Note: the PDK is modified. The flow below ran on IHP SG13G2 with a modified .lib file, in which the cells' delays, pin capacitances and power were randomly rescaled. The results are therefore not those of the original IHP SG13G2. The other PDK files (.lef, .gds, wire RC) are unchanged.

### config.mk
export PLATFORM = ihp-sg13g2
export DESIGN_NAME = packet_loader
export DESIGN_NICKNAME = d
export VERILOG_FILES = /design/src/rtl/packet_loader.sv
export SDC_FILE = /design/constraint.sdc
export NUM_CORES = 1
export LEC_CHECK = 0
export ABC_AREA = 1
export BUFFER_PORTS_ARGS = -buffer_cell sg13g2_buf_2
export CAP_MARGIN = 40
export CORE_UTILIZATION = 25
export CTS_CLUSTER_SIZE = 6
export DETAILED_ROUTE_END_ITERATION = 16
export GPL_ROUTABILITY_DRIVEN = 0
export LIB_FILES = /design/modified/sg13g2_stdcell_typ_1p20V_25C.lib
export SLEW_MARGIN = 10
export SYNTH_ARGS = -nofsm -noshare
export SYNTH_HDL_FRONTEND = slang
export SYNTH_SLANG_ARGS = --single-unit
### constraint.sdc
create_clock -name clk -period 4 [get_ports clk]
set_input_delay 0.8 -clock clk [delete_from_list [all_inputs] [get_ports clk]]
set_output_delay 0.8 -clock clk [all_outputs]
set_load 0.02 [all_outputs]
### src/rtl/packet_loader.sv
// Stream-to-memory packet loader: writes each inbound packet from word 0 and hands it to the VM.
// Packets that overflow the buffer are discarded and counted.
module packet_loader #(
  parameter int ADDR_WIDTH     = 10,
  parameter int DATA_WIDTH     = 32,
  parameter int DROP_CNT_WIDTH = 16
) (
  input  logic                      clk,
  input  logic                      rst,
  input  logic [DATA_WIDTH-1:0]     in_data,
  input  logic                      in_valid,
  input  logic                      in_last,
  output logic                      in_ready,
  output logic [ADDR_WIDTH-1:0]     packet_mem_wr_addr,
  output logic [DATA_WIDTH-1:0]     packet_mem_wr_data,
  output logic                      packet_mem_wr_en,
  output logic                      pkt_ready,
  output logic [ADDR_WIDTH:0]       pkt_len,
  input  logic                      vm_done,
  output logic [DROP_CNT_WIDTH-1:0] drop_count
);

  typedef enum logic [1:0] {IDLE, LOAD, DROP, HOLD} state_t;

  state_t                    state_q, state_d;
  logic [ADDR_WIDTH-1:0]     idx_q, idx_d;
  logic                      ready_q, ready_d;
  logic                      wrEn_q, wrEn_d;
  logic [ADDR_WIDTH-1:0]     wrAddr_q, wrAddr_d;
  logic [DATA_WIDTH-1:0]     wrData_q, wrData_d;
  logic                      pktReady_q, pktReady_d;
  logic [ADDR_WIDTH:0]       len_q, len_d;
  logic [DROP_CNT_WIDTH-1:0] drop_q, drop_d;
  logic                      accept;

  assign accept = in_valid && ready_q;

  always_comb begin
    state_d  = state_q;
    idx_d    = idx_q;
    wrEn_d   = 1'b0;
    wrAddr_d = wrAddr_q;
    wrData_d = wrData_q;
    len_d    = len_q;
    drop_d   = drop_q;
    case (state_q)
      IDLE: begin
        if (accept) begin
          wrEn_d   = 1'b1;
          wrAddr_d = '0;
          wrData_d = in_data;
          idx_d    = ADDR_WIDTH'(1);
          if (in_last) begin
            state_d = HOLD;
            len_d   = (ADDR_WIDTH+1)'(1);
          end else begin
            state_d = LOAD;
          end
        end
      end
      LOAD: begin
        if (accept) begin
          wrEn_d   = 1'b1;
          wrAddr_d = idx_q;
          wrData_d = in_data;
          idx_d    = idx_q + ADDR_WIDTH'(1);
          // A last beat in the final slot still fits; only a non-last one overflows.
          if (in_last) begin
            state_d = HOLD;
            len_d   = {1'b0, idx_q} + (ADDR_WIDTH+1)'(1);
          end else if (idx_q == '1) begin
            state_d = DROP;
          end
        end
      end
      DROP: begin
        if (accept && in_last) begin
          state_d = IDLE;
          if (drop_q != '1) drop_d = drop_q + DROP_CNT_WIDTH'(1);
        end
      end
      HOLD: begin
        if (vm_done && pktReady_q) state_d = IDLE;
      end
      default: state_d = IDLE;
    endcase
    ready_d = (state_d != HOLD);
    // Delayed one cycle behind HOLD entry so the final write has landed first.
    pktReady_d = (state_q == HOLD) && (state_d == HOLD);
  end

  always_ff @(posedge clk or posedge rst) begin
    if (rst) begin
      state_q    <= IDLE;
      idx_q      <= '0;
      ready_q    <= 1'b0;
      wrEn_q     <= 1'b0;
      wrAddr_q   <= '0;
      wrData_q   <= '0;
      pktReady_q <= 1'b0;
      len_q      <= '0;
      drop_q     <= '0;
    end else begin
      state_q    <= state_d;
      idx_q      <= idx_d;
      ready_q    <= ready_d;
      wrEn_q     <= wrEn_d;
      wrAddr_q   <= wrAddr_d;
      wrData_q   <= wrData_d;
      pktReady_q <= pktReady_d;
      len_q      <= len_d;
      drop_q     <= drop_d;
    end
  end

  assign in_ready           = ready_q;
  assign packet_mem_wr_en   = wrEn_q;
  assign packet_mem_wr_addr = wrAddr_q;
  assign packet_mem_wr_data = wrData_q;
  assign pkt_ready          = pktReady_q;
  assign pkt_len            = len_q;
  assign drop_count         = drop_q;

endmodule

### ihp-sg13g2_excerpts/config.mk
# Some lines of ihp-sg13g2/config.mk
# The design's config.mk overrides what is set with ?=.
export DONT_USE_CELLS += \
sg13g2_lgcp_1 \
sg13g2_sighold \
sg13g2_slgcp_1 \
sg13g2_dfrbp_2
export CORE_MARGIN ?= 17.5
export PLACE_DENSITY ?= 0.65
export MIN_ROUTING_LAYER    ?= Metal2
export MAX_ROUTING_LAYER    ?= Metal5
### ihp-sg13g2_excerpts/tech.lef
# Some lines of ihp-sg13g2/lef/sg13g2_tech.lef
LAYER Metal1
  TYPE ROUTING ;
  DIRECTION HORIZONTAL ;
  PITCH 0.42 ;
  WIDTH 0.16 ;
END Metal1
LAYER Metal2
  TYPE ROUTING ;
  DIRECTION VERTICAL ;
  PITCH 0.48 ;
  WIDTH 0.20 ;
END Metal2
LAYER Metal3
  TYPE ROUTING ;
  DIRECTION HORIZONTAL ;
  PITCH 0.42 ;
  WIDTH 0.20 ;
END Metal3
LAYER Metal4
  TYPE ROUTING ;
  DIRECTION VERTICAL ;
  PITCH 0.48 ;
  WIDTH 0.20 ;
END Metal4
LAYER Metal5
  TYPE ROUTING ;
  DIRECTION HORIZONTAL ;
  PITCH 0.42 ;
  WIDTH 0.20 ;
END Metal5
# Some lines of ihp-sg13g2/lef/sg13g2_stdcell.lef
SITE CoreSite
  CLASS CORE ;
  SIZE 0.48 BY 3.78 ;
END CoreSite
### ihp-sg13g2_excerpts/setRC.tcl
# Some lines of ihp-sg13g2/setRC.tcl
# Resistance in kohm and capacitance in pF, per um of wire. Final timing uses extracted values instead.
set_layer_rc -layer Metal2 -resistance 2.53519E-03 -capacitance 1.69121E-04
set_layer_rc -layer Metal3 -resistance 1.54329E-03 -capacitance 1.82832E-04
set_layer_rc -layer Metal4 -resistance 6.31424E-04 -capacitance 1.66454E-04
set_layer_rc -layer Metal5 -resistance 6.84051E-04 -capacitance 8.57431E-05
set_wire_rc -signal -resistance 2.07259E-03 -capacitance 1.73072E-04
set_wire_rc -clock -resistance 2.48603E-03 -capacitance 1.44812E-04
### ihp-sg13g2_excerpts/modified/cells.lib
/* modified .lib (not the original values) */
/* Excerpt of the modified library that the flow read. It holds, for a selection of cell families,
   the type with the most instances after synthesis of the first run. It also covers part of the
   worst setup path after synthesis of the first run. Some of that path's arcs have their delay
   table, with only the index points near the path's slews and loads. Where several tables fit an
   arc's edges, the slowest sets its delay; tables that set no delay on this path are left out.
   Further tables are examples, with their first few index points only. Everything else is left out.
   */
/* /design/modified/sg13g2_stdcell_typ_1p20V_25C.lib (modified) */
library (sg13g2_stdcell_typ_1p20V_25C) {
  delay_model : table_lookup;
  capacitive_load_unit (1,pf);
  leakage_power_unit : "1pW";
  time_unit : "1ns";
  voltage_unit : "1V";
  input_threshold_pct_fall : 50;
  input_threshold_pct_rise : 50;
  nom_voltage : 1.2;
  output_threshold_pct_fall : 50;
  output_threshold_pct_rise : 50;
  slew_lower_threshold_pct_fall : 20;
  slew_lower_threshold_pct_rise : 20;
  slew_upper_threshold_pct_fall : 80;
  slew_upper_threshold_pct_rise : 80;
  power_lut_template (POWER_7x7ds1) {
    variable_1 : input_transition_time;
    variable_2 : total_output_net_capacitance;
  }
  lu_table_template (TIMING_DELAY_7x7ds1) {
    variable_1 : input_net_transition;
    variable_2 : total_output_net_capacitance;
  }
  power_lut_template (passive_POWER_7x1ds1) {
    variable_1 : input_transition_time;
  }
  cell (sg13g2_a22oi_1) {
    area : 10.8486;
    cell_leakage_power : 293.005;
    pin (Y) {
      direction : "output";
      function : "!((A1*A2)+(B1*B2))";
      timing () {
        related_pin : "A1";
        timing_sense : negative_unate;
        timing_type : combinational;
        cell_rise (TIMING_DELAY_7x7ds1) {
          index_1 ("0.0186, 0.0966, 0.174");
          index_2 ("0.001, 0.0234, 0.039");
          values ( \
            "0.043801, 0.150295, 0.22335", \
            "0.0664427, 0.177273, 0.25063", \
            "0.0799069, 0.199729, 0.273742" \
          );
        }
      }
    }
    pin (A1) {
      direction : "input";
      capacitance : 0.00372433;
    }
    pin (A2) {
      direction : "input";
      capacitance : 0.00371483;
    }
    pin (B1) {
      direction : "input";
      capacitance : 0.00364544;
    }
    pin (B2) {
      direction : "input";
      capacitance : 0.00361847;
    }
  }
  cell (sg13g2_and3_1) {
    area : 12.7008;
    cell_leakage_power : 174.528;
    pin (X) {
      direction : "output";
      function : "(A*B*C)";
      timing () {
        related_pin : "A";
        timing_sense : positive_unate;
        timing_type : combinational;
        cell_rise (TIMING_DELAY_7x7ds1) {
          index_1 ("0.0186, 0.0966");
          index_2 ("0.001, 0.0234, 0.039");
          values ( \
            "0.0629303, 0.115856, 0.14663", \
            "0.08519, 0.138473, 0.169448" \
          );
        }
      }
    }
    pin (A) {
      direction : "input";
      capacitance : 0.00301751;
    }
    pin (B) {
      direction : "input";
      capacitance : 0.00299215;
    }
    pin (C) {
      direction : "input";
      capacitance : 0.00300175;
    }
  }
  cell (sg13g2_buf_1) {
    area : 7.2576;
    cell_leakage_power : 130.174;
    pin (X) {
      direction : "output";
      function : "A";
      timing () {
        related_pin : "A";
        timing_sense : positive_unate;
        timing_type : combinational;
        cell_rise (TIMING_DELAY_7x7ds1) {
          index_1 ("0.0186, 0.0966");
          index_2 ("0.0234, 0.039, 0.0648, 0.108");
          values ( \
            "0.0680358, 0.0937457, 0.136183, 0.207072", \
            "0.0880445, 0.113796, 0.156167, 0.227164" \
          );
        }
      }
    }
    pin (A) {
      direction : "input";
      capacitance : 0.00233129;
    }
  }
  cell (sg13g2_dfrbpq_1) {
    area : 48.9888;
    cell_leakage_power : 786.195;
    pin (Q) {
      direction : "output";
      function : "IQ";
      timing () {
        related_pin : "CLK";
        timing_sense : non_unate;
        timing_type : rising_edge;
        cell_rise (TIMING_DELAY_7x7ds1) {
          index_1 ("0.0186, 0.0966");
          index_2 ("0.001, 0.0234, 0.039");
          values ( \
            "0.0937872, 0.132934, 0.158923", \
            "0.11633, 0.155821, 0.18188" \
          );
        }
      }
    }
    pin (CLK) {
      direction : "input";
      capacitance : 0.00285277;
      internal_power () {
        rise_power (passive_POWER_7x1ds1) {
          index_1 ("0.0186, 0.0966");
          values ( \
            "0.0113782, 0.0109803" \
          );
        }
      }
    }
    pin (D) {
      direction : "input";
      capacitance : 0.00146221;
    }
    pin (RESET_B) {
      direction : "input";
      capacitance : 0.00523926;
    }
    ff (IQ,IQN) {
      clear : "RESET_B'";
      clocked_on : "CLK";
      next_state : "D";
    }
  }
  cell (sg13g2_inv_1) {
    area : 5.4432;
    cell_leakage_power : 127.896;
    pin (Y) {
      direction : "output";
      function : "!(A)";
      timing () {
        related_pin : "A";
        timing_sense : negative_unate;
        timing_type : combinational;
        cell_rise (TIMING_DELAY_7x7ds1) {
          index_1 ("0.0186, 0.0966, 0.174");
          index_2 ("0.001, 0.0234");
          values ( \
            "0.0141896, 0.0585789", \
            "0.027485, 0.0878915", \
            "0.0341269, 0.111111" \
          );
        }
      }
    }
    pin (A) {
      direction : "input";
      capacitance : 0.00364166;
    }
  }
  cell (sg13g2_mux2_1) {
    area : 18.144;
    cell_leakage_power : 369.509;
    pin (X) {
      direction : "output";
      function : "(!S*A0)+(S*A1)";
      timing () {
        related_pin : "S";
        timing_sense : negative_unate;
        timing_type : combinational;
        when : "(A0 * !A1)";
        cell_fall (TIMING_DELAY_7x7ds1) {
          index_1 ("0.0966, 0.174");
          index_2 ("0.001, 0.0234");
          values ( \
            "0.125554, 0.173738", \
            "0.141084, 0.189182" \
          );
        }
      }
      internal_power () {
        related_pin : "S";
        rise_power (POWER_7x7ds1) {
          index_1 ("0.0186, 0.0966");
          index_2 ("0.001, 0.0234");
          values ( \
            "0.0106198, 0.0110651", \
            "0.010513, 0.0109357" \
          );
        }
      }
    }
    pin (A0) {
      direction : "input";
      capacitance : 0.00241908;
    }
    pin (A1) {
      direction : "input";
      capacitance : 0.00250961;
    }
    pin (S) {
      direction : "input";
      capacitance : 0.00439377;
    }
  }
  cell (sg13g2_nand2_1) {
    area : 7.2576;
    cell_leakage_power : 159.241;
    pin (Y) {
      direction : "output";
      function : "!(A*B)";
      timing () {
        related_pin : "A";
        timing_sense : negative_unate;
        timing_type : combinational;
        cell_fall (TIMING_DELAY_7x7ds1) {
          index_1 ("0.0186, 0.0966, 0.174");
          index_2 ("0.001, 0.0234");
          values ( \
            "0.0253254, 0.104279", \
            "0.0444622, 0.139103", \
            "0.0552491, 0.169006" \
          );
        }
      }
    }
    pin (A) {
      direction : "input";
      capacitance : 0.00239532;
    }
    pin (B) {
      direction : "input";
      capacitance : 0.00247184;
    }
  }
  cell (sg13g2_nor2_1) {
    area : 7.2576;
    cell_leakage_power : 125.214;
    pin (Y) {
      direction : "output";
      function : "!(A+B)";
      timing () {
        related_pin : "B";
        timing_sense : negative_unate;
        timing_type : combinational;
        cell_rise (TIMING_DELAY_7x7ds1) {
          index_1 ("0.0186, 0.0966, 0.174");
          index_2 ("0.001, 0.0234");
          values ( \
            "0.0198485, 0.094015", \
            "0.0326582, 0.113785", \
            "0.0395776, 0.132411" \
          );
        }
      }
      internal_power () {
        related_pin : "B";
        rise_power (POWER_7x7ds1) {
          index_1 ("0.0186, 0.0966");
          index_2 ("0.001, 0.0234");
          values ( \
            "0.00193233, 0.00229375", \
            "0.00186016, 0.00207464" \
          );
        }
      }
    }
    pin (A) {
      direction : "input";
      capacitance : 0.00334475;
    }
    pin (B) {
      direction : "input";
      capacitance : 0.00321097;
    }
  }
  cell (sg13g2_o21ai_1) {
    area : 9.072;
    cell_leakage_power : 231.751;
    pin (Y) {
      direction : "output";
      function : "!((A1+A2)*B1)";
      timing () {
        related_pin : "A1";
        timing_sense : negative_unate;
        timing_type : combinational;
        cell_rise (TIMING_DELAY_7x7ds1) {
          index_1 ("0.0186, 0.0966, 0.174");
          index_2 ("0.001, 0.0234, 0.039");
          values ( \
            "0.0494627, 0.165484, 0.244928", \
            "0.0705577, 0.189464, 0.269117", \
            "0.0842742, 0.209986, 0.289931" \
          );
        }
      }
    }
    pin (A1) {
      direction : "input";
      capacitance : 0.00279839;
    }
    pin (A2) {
      direction : "input";
      capacitance : 0.0027727;
    }
    pin (B1) {
      direction : "input";
      capacitance : 0.00266399;
    }
  }
  cell (sg13g2_xnor2_1) {
    area : 14.5152;
    cell_leakage_power : 196.715;
    pin (Y) {
      direction : "output";
      function : "!(A^B)";
      timing () {
        related_pin : "A";
        timing_sense : non_unate;
        timing_type : combinational;
        cell_rise (TIMING_DELAY_7x7ds1) {
          index_1 ("0.0186, 0.0966, 0.174");
          index_2 ("0.001, 0.0234");
          values ( \
            "0.0337256, 0.115577", \
            "0.0508014, 0.135521", \
            "0.0614093, 0.152748" \
          );
        }
      }
    }
    pin (A) {
      direction : "input";
      capacitance : 0.00522826;
    }
    pin (B) {
      direction : "input";
      capacitance : 0.00473213;
    }
  }
}
# results with the modified .lib
Cells and area after synthesis of the first run, for the excerpt's cell types

Instances and area:

| library cell                  | number | area (µm²) |
|---|---|---|
| dfrbpq_1                      | 84     | 4115.1 |
| mux2_1                        | 47     | 852.8 |
| nor2_1                        | 47     | 341.1 |
| inv_1                         | 43     | 234.1 |
| nand2_1                       | 16     | 116.1 |
| a22oi_1                       | 12     | 130.2 |
| buf_1                         | 8      | 58.1 |
| o21ai_1                       | 6      | 54.4 |
| xnor2_1                       | 4      | 58.1 |
| and3_1                        | 1      | 12.7 |
| types not in the excerpt (13) | 53     | 566.1 |
| total                         | 321    | 6538.6 |

Cell delays on the worst setup path before layout of the first run

No wires, ideal clock.

Kind: input-to-reg
Input arrival: 0.8000 ns

Arcs:

| library cell | timing arc | transitions  | input transition (ns) | load capacitance (pF) | cell delay (ns) |
|---|---|---|---|---|---|
| nand2_1      | A -> Y     | rise -> fall | 0.0000                | 0.0132                | 0.0617 |
| nor2_1       | B -> Y     | fall -> rise | 0.0739                | 0.0118                | 0.0671 |
| buf_1        | A -> X     | rise -> rise | 0.0678                | 0.0360                | 0.1015 |
| buf_1        | A -> X     | rise -> rise | 0.0914                | 0.0443                | 0.1212 |
| mux2_1       | S -> X     | rise -> fall | 0.1111                | 0.0015                | 0.1295 |

Arrival: 1.2810 ns
Required time: 3.9287 ns
Slack: 2.6477 ns

# results with the modified .lib
==> results.txt, run 1 <==
H-tree levels -> 4
Die Span Y -> 197 µm
vias in the first global route -> 2879
Well Taps -> 0
worst reg2reg path depth -> 12
share of the synthesized area in the top cell type -> 0.629
max-fanout violation count -> 1
Core Box Area -> 25600 µm²
final hold violation count -> 0
Synth area leaders -> dfrbpq_1, mux2_1, nor2_1, inv_1, nor3_1
count leader, synth -> dfrbpq_1
Post-Syn Area -> 6540 µm²
Worst-Margin Slew -> 187 ps
Reg power frac -> 0.513
most frequent CP cell -> buf_1
critical-path cell list -> buf_2 > inv_1 > buf_1 > buf_1 > buf_1 > buf_1 > buf_1
fraction of the yosys area taken by sequential cells -> 0.629
CTS tree -> done
Hold-fix buffers, CTS -> 0
Setup-failing EPs final -> 0
Detailed Route Iter0 Violations -> 94
IO Port Bufs -> 108
GRT Util Overall -> 0.0470
initial antenna violation count -> 0
Setup crit start -> rst
worst min-delay path class -> register to register
Nets -> 501
crit path kind -> input pin to async pin
Distinct cells, synth -> 23
xor-xnor portion of the synthesized cell area -> 0.0111
HPWL after DPL -> 10400 µm
Synth Warn # -> 1
Post-Place Worst Slack -> 2370 ps
Reg clk slew, reported paths -> 10 ps
reg2reg start -> drop_count[1]
Int Pwr -> 2.58 mW
Synth Register Bits -> 84
Routed Antenna Nets -> 0
post-synthesis compound-gate area fraction -> 0.0393
Post-CTS Setup Inserts -> 0
CP Depth -> 7
Post-route DRC -> 0
DR pass1 iterations -> 4
hold-critical path depth -> 2
Final Cycle Share -> 0.362
syn_area_per_cell -> 20.4 µm²
simple-gate share of the synthesized area -> 0.140
Clock Path Buffers -> 2
switching share of power -> 0.241
prevailing post-synth register cell -> dfrbpq_1
CP Launch Type -> input pin
FF+latch area -> 4120 µm²
area of placed instances -> 7620 µm²
Worst Path Required -> 4070 ps
Avg Vias per Cell -> 5.53
IO Pins -> 109
Slew Viols, Final -> 0
Setup crit end kind -> async pin
Finished Core Util -> 0.331
clock power share -> 0.259
Worst Skew -> 16.8 ps
drt total wl -> 13200 µm
largest net degree at the start of global routing -> 17
crit-path max cell delay -> 140 ps
Critical Path AT -> 1510 ps
min Tclk post-route -> 1450 ps
total power per unit cell area -> 402 nW/µm²
first-pass GRT wire length -> 20200 µm
initial core utilization -> 0.255
Fillers -> 1648
post-route cell area -> 8480 µm²
die width -> 197 µm
status -> finished with violations
Crit path max-delay family -> buffers and inverters
violated checks -> max-fanout violations
maximum vdd drop -> 3.62 mV
total die area -> 38700 µm²
setup ws final -> 2550 ps
layout cell share with drive strength beyond 1 -> 0.316
leading area contributor after synthesis -> dfrbpq_1
worst path bufs/invs -> 7
worst skew pair latency -> 180 ps
NetSw -> 823 µW
setup_tns -> 0 ps
max-cap violations -> 0
origin of the worst min-delay path -> packet_mem_wr_addr[0]
syn_nets -> 358
ANT cells -> 0
mux contribution to synthesized area -> 0.130
largest family of logic cells by synthesized area -> simple AND/OR/NAND/NOR gates
max frequency -> 0.691 GHz
post-CTS sizing -> 0
Sink Count -> 84
cells after synthesis -> 321
Crit-path slowest cell -> buf_1
Combinational Power Share -> 0.228
Leakage -> 1420 nW
Layout area overhead -> 29.6%
via count -> 2619
drt wl/cell -> 27.8 µm
footprint of the multi-input gates -> 2100 µm²
cts bufs inserted -> 17
Commonest cells post-synth -> dfrbpq_1, mux2_1, nor2_1
GRT Residual Overflow -> 0
RSZ-0062 raised after global routing -> no
Cell Rows -> 42
relative slew slack -> 0.925
Crit Path Max Fanout -> 8
Root Buffer -> buf_8
## kinds of logic (layout without fill, tap and decap cells)
group | Yosys count | in the layout
compound gates | 26 | 26
xor+xnor | 5 | 5
buf+inv | 53 | 206
flops | 84 | 84
mux | 47 | 47
simple gates | 106 | 106
## state kept, by name, summed over array words and instances (netlist names), 2 cells and up
signal and flops:
packet_mem_wr_addr 10, packet_mem_wr_data 32, state_q 2, pkt_len 11, drop_count 16, idx_q 10
## cell type report
class / instances / area share
multi-input combinational: 184 / 0.248
inverter: 44 / 0.0285
clock buffer: 29 / 0.101
sequential: 84 / 0.485
timing repair buffer: 133 / 0.137
## path summary, 6_finish.rpt
path | to | slack (ps)
worst max-delay path | idx_q[0] | 2550
worst min-delay path | packet_mem_wr_addr[0] | 180
worst max register to register | drop_count[10] | 2840
worst min register to register | packet_mem_wr_addr[0] | 180
max in group clk | packet_mem_wr_data[13] | 2570
min in group asynchronous | packet_mem_wr_data[19] | 820
## layout by cell type (no fill, tap or decap), drive strengths merged
cell type / n
nor3: 20
nand2: 20
o21ai: 6
nor2b: 11
nor2: 48
inv: 44
buf: 162
nor4: 4
and3: 1
dfrbpq: 84
mux2: 47
xor2: 1
nand3: 2
a22oi: 12
xnor2: 4
a21oi: 8
## layer usage
layer	track usage	routed length (µm)	vias up
Metal5	0	0	-
Metal1	-	-	1426
Metal4	0.000115	37	0
Metal2	0.118	7380	1181
Metal3	0.0750	5780	12
## power groups by stage
stage	combinational [mW]	clock [mW]	sequential [mW]
2_1_floorplan	0.353	0	1.87
3_3_place_gp	0.787	0	1.75
3_5_place_dp	0.798	0	1.76
4_1_cts	0.799	0.901	1.76
5_1_grt	0.847	0.935	1.78
6_report	0.778	0.883	1.75
## per-stage QoR
step | hold slack (ps) | std cells | power, mW
2_1_floorplan | 174 | 321 | 2.22
3_3_place_gp | 175 | 445 | 2.54
4_1_cts | 180 | 474 | 3.46
5_1_grt | 186 | 474 | 3.56
6_report | 182 | 474 | 3.41
3_5_place_dp | 177 | 445 | 2.56
## worst register-to-register path, delay by kind of cell (launching register included)
family / cells / stage delay (ps)
buf+inv: 1 / 140
simple gates: 11 / 810
flops: 1 / 130
No activity file was read; power rests on OpenSTA's default activity.
==> run 2: changes to the inputs <==
Settings changed: ABC_AREA 1 to 0.
Clock period 4 ns to 1.4 ns, I/O delays scaled along.
# results with the modified .lib
==> run 2 against run 1 <==
Routed wire length grew 6.1%. Clock skew shrank 4.5 ps. Total power grew to 2.7 times the previous value. The run still ends with max-fanout violations unresolved. Die area rose by 2.1%. Synthesized cell count is 1.2% higher. Worst setup slack worse by 2000 ps. Clock power rose to 2.8 times the previous value.
==> results.txt, run 2 <==
status -> finished with violations
violated checks -> max-fanout violations
Root Buffer -> buf_8
IO Pins -> 109 (unchanged)
Avg Vias per Cell -> 5.91 (+6.9%)
Distinct cells, synth -> 28 (+22%)
origin of the worst min-delay path -> drop_count[3]
drt total wl -> 14000 µm (+6.1%)
Nets -> 502 (+0.20%)
Slew Viols, Final -> 0 (unchanged)
clock power share -> 0.272 (+0.013)
Detailed Route Iter0 Violations -> 122 (+30%)
Setup crit start -> idx_q[3]
Setup crit end kind -> register
crit path kind -> register to register
Hold-fix buffers, CTS -> 0 (unchanged)
crit-path max cell delay -> 270 ps (+130 ps)
hold-critical path depth -> 1 (-1)
total die area -> 39500 µm² (+2.1%)
Crit-path slowest cell -> nand4_1
first-pass GRT wire length -> 21100 µm (+4.6%)
Commonest cells post-synth -> dfrbpq_1, mux2_1, nand2_1
setup_tns -> 0 ps (unchanged)
WL Metal2 -> 7210 µm (-2.3%)
fraction of the yosys area taken by sequential cells -> 0.614 (-0.0157)
Crit Path Max Fanout -> 6 (-2)
Cell Rows -> 42 (unchanged)
layout cell share with drive strength beyond 1 -> 0.307 (-0.00909)
cells after synthesis -> 325 (+1.2%)
die width -> 199 µm (+1.0%)
max frequency -> 1.14 GHz
total power per unit cell area -> 1070 nW/µm² (+170%)
HPWL after DPL -> 10900 µm (+4.7%)
NetSw -> 2.19 mW (+170%)
max FFs per register -> 32 (unchanged)
Crit path max-delay family -> simple AND/OR/NAND/NOR gates
Final Cycle Share -> 0.626
initial antenna violation count -> 0 (unchanged)
maximum vdd drop -> 11.3 mV (+210%)
R2R Setup Slk -> 520 ps (-2320 ps)
relative slew slack -> 0.884 (-0.0412)
prevailing post-synth register cell -> dfrbpq_1
Worst-Margin Slew -> 291 ps (+103 ps)
Routed Antenna Nets -> 0 (unchanged)
Worst Path Required -> 1480 ps (-2590 ps)
leading area contributor after synthesis -> dfrbpq_1
Leakage -> 1430 nW (+0.90%)
post-CTS sizing -> 0 (unchanged)
count leader, synth -> dfrbpq_1
Post-CTS Setup Inserts -> 0 (unchanged)
CTS tree -> done
final hold violation count -> 0 (unchanged)
worst reg2reg path depth -> 4 (-8)
worst min-delay path class -> register to register
Metal3 WL -> 6670 µm (+15%)
Final Power -> 9.25 mW (+170%)
Fillers -> 1667 (+1.2%)
most frequent CP cell -> or3_1
max-cap violations -> 0 (unchanged)
Setup-failing EPs final -> 0 (unchanged)
most common cell after layout, fill and taps aside -> buf_2
GRT Util Overall -> 0.0472 (+0.000157)
syn_area_per_cell -> 20.6 µm² (+1.3%)
reg2reg start -> idx_q[3]
Sink Count -> 84 (unchanged)
commonest cells after routing, fill and taps aside -> buf_2, dfrbpq_1, nand2_1, mux2_1, o21ai_1
worst path bufs/invs -> 0 (-7)
Synth Warn # -> 1 (unchanged)
Worst Skew -> 12.3 ps (-4.47 ps)
RSZ-0062 raised after global routing -> no
Die Span Y -> 199 µm (+1.0%)
Int Pwr -> 7.05 mW (+170%)
Core Box Area -> 25900 µm² (+1.2%)
Clock Path Buffers -> 2 (unchanged)
CP Launch Type -> register
IO Port Bufs -> 108 (unchanged)
max-fanout violation count -> 1 (unchanged)
Post-Syn Area -> 6710 µm² (+2.6%)
switching share of power -> 0.237 (-0.00448)
H-tree levels -> 4 (unchanged)
Post-route DRC -> 0 (unchanged)
Combinational Power Share -> 0.218 (-0.010)
worst skew pair latency -> 170 ps (about the same)
largest net degree at the start of global routing -> 17 (unchanged)
initial core utilization -> 0.259 (+0.00344)
Synth area leaders -> dfrbpq_1, mux2_1, o21ai_1, nand2_1, xnor2_1
DR pass1 iterations -> 4 (unchanged)
vias in the first global route -> 2945 (+2.3%)
drt wl/cell -> 29.5 µm (+5.9%)
min Tclk post-route -> 877 ps
share of the synthesized area in the top cell type -> 0.614 (-0.0157)
Layout area overhead -> 28.9%
Synth Register Bits -> 84 (unchanged)
syn_nets -> 362 (+1.1%)
Well Taps -> 0 (unchanged)
CP Depth -> 4 (-3)
Metal4 WL post-DR -> 115 µm (+210%)
Reg clk slew, reported paths -> 10 ps (about the same)
via count -> 2805 (+7.1%)
ANT cells -> 0 (unchanged)
cts bufs inserted -> 17 (unchanged)
Reg power frac -> 0.510 (-0.003)
critical-path cell list -> nand4_1 > or3_1 > or3_1 > o21ai_1
GRT Residual Overflow -> 0 (unchanged)
Critical Path AT -> 960 ps (-550 ps)
[run 2: worst reg2reg max path, stage delays in order, from the launching register on]
cell	delay, ps
dfrbpq_1	140
nand4_1	270
or3_1	200
or3_1	120
o21ai_1	60
[run 2: per-stage QoR]
stage	instances	hold WS (ps)	area (µm²)	setup WS [ps]	utilization
after floorplan	325	185	6710	30.0	-
after global placement	446	164	7790	441	0.300
after detailed placement	446	165	7790	412	0.300
after CTS	475	168	8640	529	0.334
after global routing	475	173	8640	392	0.334
final	475	164	8640	523	0.334
[run 2: power by group through the flow]
stage	clock network [mW]	registers [mW]	logic [mW]
2_1_floorplan	0	5.03	0.918
3_3_place_gp	0	4.70	2.03
3_5_place_dp	0	4.74	2.04
4_1_cts	2.58	4.72	2.06
5_1_grt	2.67	4.79	2.19
6_report	2.51	4.71	2.02
[run 2: cells by family after synthesis]
family,count (synthesis),synth area share
DFF,84,0.614
and+or+nand+nor,106,0.146
AOI/OAI and AO/OA,50,0.0747
xor gates and xnor gates,16,0.0346
muxes,37,0.100
buffers and inverters,32,0.0306
[run 2: cell type report]
cell class	count	area [µm²]	area share
timing repair buffer	138	1200	0.139
inverter	15	81.6	0.00945
multi-input combinational	209	2390	0.276
sequential	84	4120	0.476
clock buffer	29	858	0.0993
[run 2: metal layers]
| layer | part of all wire | vias up | track usage |
|---|---|---|---|
| Metal5 | 0 | - | 0 |
| Metal4 | 0.0082 | 0 | 0 |
| Metal3 | 0.48 | 19 | 0.0791 |
| Metal2 | 0.52 | 1301 | 0.113 |
| Metal1 | - | 1485 | - |
[run 2: path summary, 6_finish.rpt]
check	end
setup / recovery	pkt_len[10]
hold / removal	drop_count[3]
setup reg to reg	pkt_len[10]
hold reg to reg	drop_count[3]
max in group asynchronous	packet_mem_wr_data[26]
min in group asynchronous	drop_count[11]
==> run 3: changes to the inputs <==
Settings changed: ABC_AREA 0 to 1.
Clock period 1.4 ns to 0.8 ns, I/O delays scaled along.
# results with the modified .lib
==> run 3 against run 2 <==
The flow finishes with violations (max-fanout violations, negative setup slack). Total power rose by 88%. Sequential share of layout area fell by 1.9 points. Maximum frequency up 0.73%.
==> results.txt, run 3 (synthesized netlist as in run 1, its figures left out) <==
Root Buffer -> buf_8
IO Pins -> 109 (unchanged)
Post-Place Worst Slack -> -50.9 ps (-463 ps)
relative slew slack -> 0.942 (+0.0578)
max FFs per register -> 32 (unchanged)
hold-critical path depth -> 2 (+1)
DR pass1 iterations -> 4 (unchanged)
ANT cells -> 0 (unchanged)
Sink Count -> 84 (unchanged)
die width -> 197 µm (-1.0%)
Crit Path Max Fanout -> 6 (unchanged)
Routed Antenna Nets -> 0 (unchanged)
most frequent CP cell -> nand2_2
first-pass GRT wire length -> 21200 µm (+0.24%)
Worst Skew -> 11.0 ps (-1.27 ps)
GRT Residual Overflow -> 0 (unchanged)
Die Span Y -> 197 µm (-1.0%)
CP Launch Type -> register
vias in the first global route -> 3078 (+4.5%)
crit-path max cell delay -> 110 ps (-160 ps)
Detailed Route Iter0 Violations -> 69 (-43%)
Clock Path Buffers -> 2 (unchanged)
via count -> 2820 (+0.53%)
max-cap violations -> 0 (unchanged)
worst reg2reg path depth -> 13 (+9)
initial antenna violation count -> 0 (unchanged)
RSZ-0062 raised after global routing -> yes
worst r2r dst -> drop_count[10]
hold endpoint -> packet_mem_wr_data[23]
Well Taps -> 0 (unchanged)
Critical Path AT -> 970 ps (about the same)
Crit path max-delay family -> simple AND/OR/NAND/NOR gates
Nets -> 545 (+8.6%)
max-fanout violation count -> 1 (unchanged)
Reg clk slew, reported paths -> 20 ps (about the same)
largest net degree at the start of global routing -> 17 (unchanged)
Leakage -> 1380 nW (-3.3%)
cts bufs inserted -> 17 (unchanged)
Core Box Area -> 25600 µm² (-1.2%)
Avg Vias per Cell -> 5.44 (-7.8%)
Post-route DRC -> 0 (unchanged)
Finished Core Util -> 0.352 (+0.0188)
worst skew pair latency -> 170 ps (about the same)
drt total wl -> 14000 µm (about the same)
GRT Util Overall -> 0.0491 (+0.00190)
Final Cycle Share -> 1.09 (+0.462)
critical-path cell list -> nand2_2 > nor4_2 > nand2_2 > nor4_2 > nand2_2 > nor4_2 > nand2_2 > nor3_2 > buf_2 > nor2_2 > buf_2 > nor2_2 > nor2_1
Worst-Margin Slew -> 146 ps (-145 ps)
Cell Rows -> 42 (unchanged)
worst min-delay path class -> input pin to register
Setup crit end kind -> register
reg2reg start -> drop_count[1]
status -> finished with violations
R2R Setup Slk -> -70 ps (-590 ps)
IO Port Bufs -> 108 (unchanged)
final hold violation count -> 0 (unchanged)
crit path kind -> register to register
Worst Path Required -> 900 ps (-580 ps)
total power per unit cell area -> 1930 nW/µm² (+80%)
most common cell after layout, fill and taps aside -> buf_2
Crit-path slowest cell -> dfrbpq_2
layout cell share with drive strength beyond 1 -> 0.369 (+0.0614)
HPWL after DPL -> 10800 µm (-0.43%)
CTS tree -> done
Setup-failing EPs final -> 14 (+14)
violated checks -> max-fanout violations, negative setup slack
drt wl/cell -> 27.0 µm (-8.4%)
setup ws final -> -70.4 ps (-594 ps)
H-tree levels -> 4 (unchanged)
worst path bufs/invs -> 2 (+2)
Slew Viols, Final -> 0 (unchanged)
Hold-fix buffers, CTS -> 0 (unchanged)
total die area -> 38700 µm² (-2.1%)
maximum vdd drop -> 17.3 mV (+53%)
max frequency -> 1.15 GHz (+0.73%)
Layout area overhead -> 38.0%
commonest cells after routing, fill and taps aside -> buf_2, dfrbpq_1, buf_1
initial core utilization -> 0.255 (-0.00344)
min Tclk post-route -> 870 ps (-6.32 ps)
origin of the worst min-delay path -> in_data[23]
[run 3: cell count changes in the layout (fill, tap and decap cells not counted), moves of 9 or more]
cell	previous run	this run
buf_1	27	54
nand2_2	0	9
o21ai_1	29	6
inv_1	15	40
a21o_1	12	0
a22oi_1	2	12
nand2_1	36	11
nor2_2	0	10
nor2_1	11	38
mux2_1	36	47
[run 3: repair_timing]
item                                    4_1_cts  5_1_grt
gates resized for setup                       7       13
pin swaps                                     2        5
gates cloned                                  0        0
endpoints found under the setup margin       14       22
setup buffers                                 4        4
[run 3: layer usage]
metal	track usage	routed length, µm
Metal2	0.116	7700
Metal3	0.0839	6240
Metal4	0	50
Metal5	0	0
[run 3: worst max path at each step]
stage | from | end | slack (ps) | cells past startpoint
CTS | drop_count[1] | drop_count[4] | -30 | 12
global placement | drop_count[2] | drop_count[3] | -20 | 11
detailed placement | drop_count[1] | drop_count[3] | -50 | 11
global route | drop_count[1] | drop_count[4] | -100 | 12
floorplan | drop_count[1] | drop_count[7] | -90 | 12
finish | drop_count[1] | drop_count[10] | -70 | 13
[run 3: area by class of cell]
cell class | instances | area, µm²
Fill cell | 1647 | 16600
Sequential cell | 84 | 4120
Multi-Input combinational cell | 184 | 2170
Timing Repair Buffer | 177 | 1620
Clock buffer | 29 | 858
Inverter | 44 | 247
[run 3: report_power, final]
| part | switching, mW | internal (mW) | total, mW |
|---|---|---|---|
| clock network | 1.42 | 2.99 | 4.41 |
| registers | 0.595 | 8.09 | 8.68 |
| logic | 2.20 | 2.09 | 4.29 |
[run 3: per-stage QoR]
stage	power, mW	hold slack (ps)	instances	setup TNS (ps)	cell area [µm²]
finish	17.4	110	518	-563	9020
global route	18.2	77.4	518	-1180	9020
CTS	17.6	96.6	515	-169	8960
detailed placement	13.1	178	482	-523	8050
global placement	13.0	177	482	-190	8050
floorplan	11.1	174	321	-1070	6560
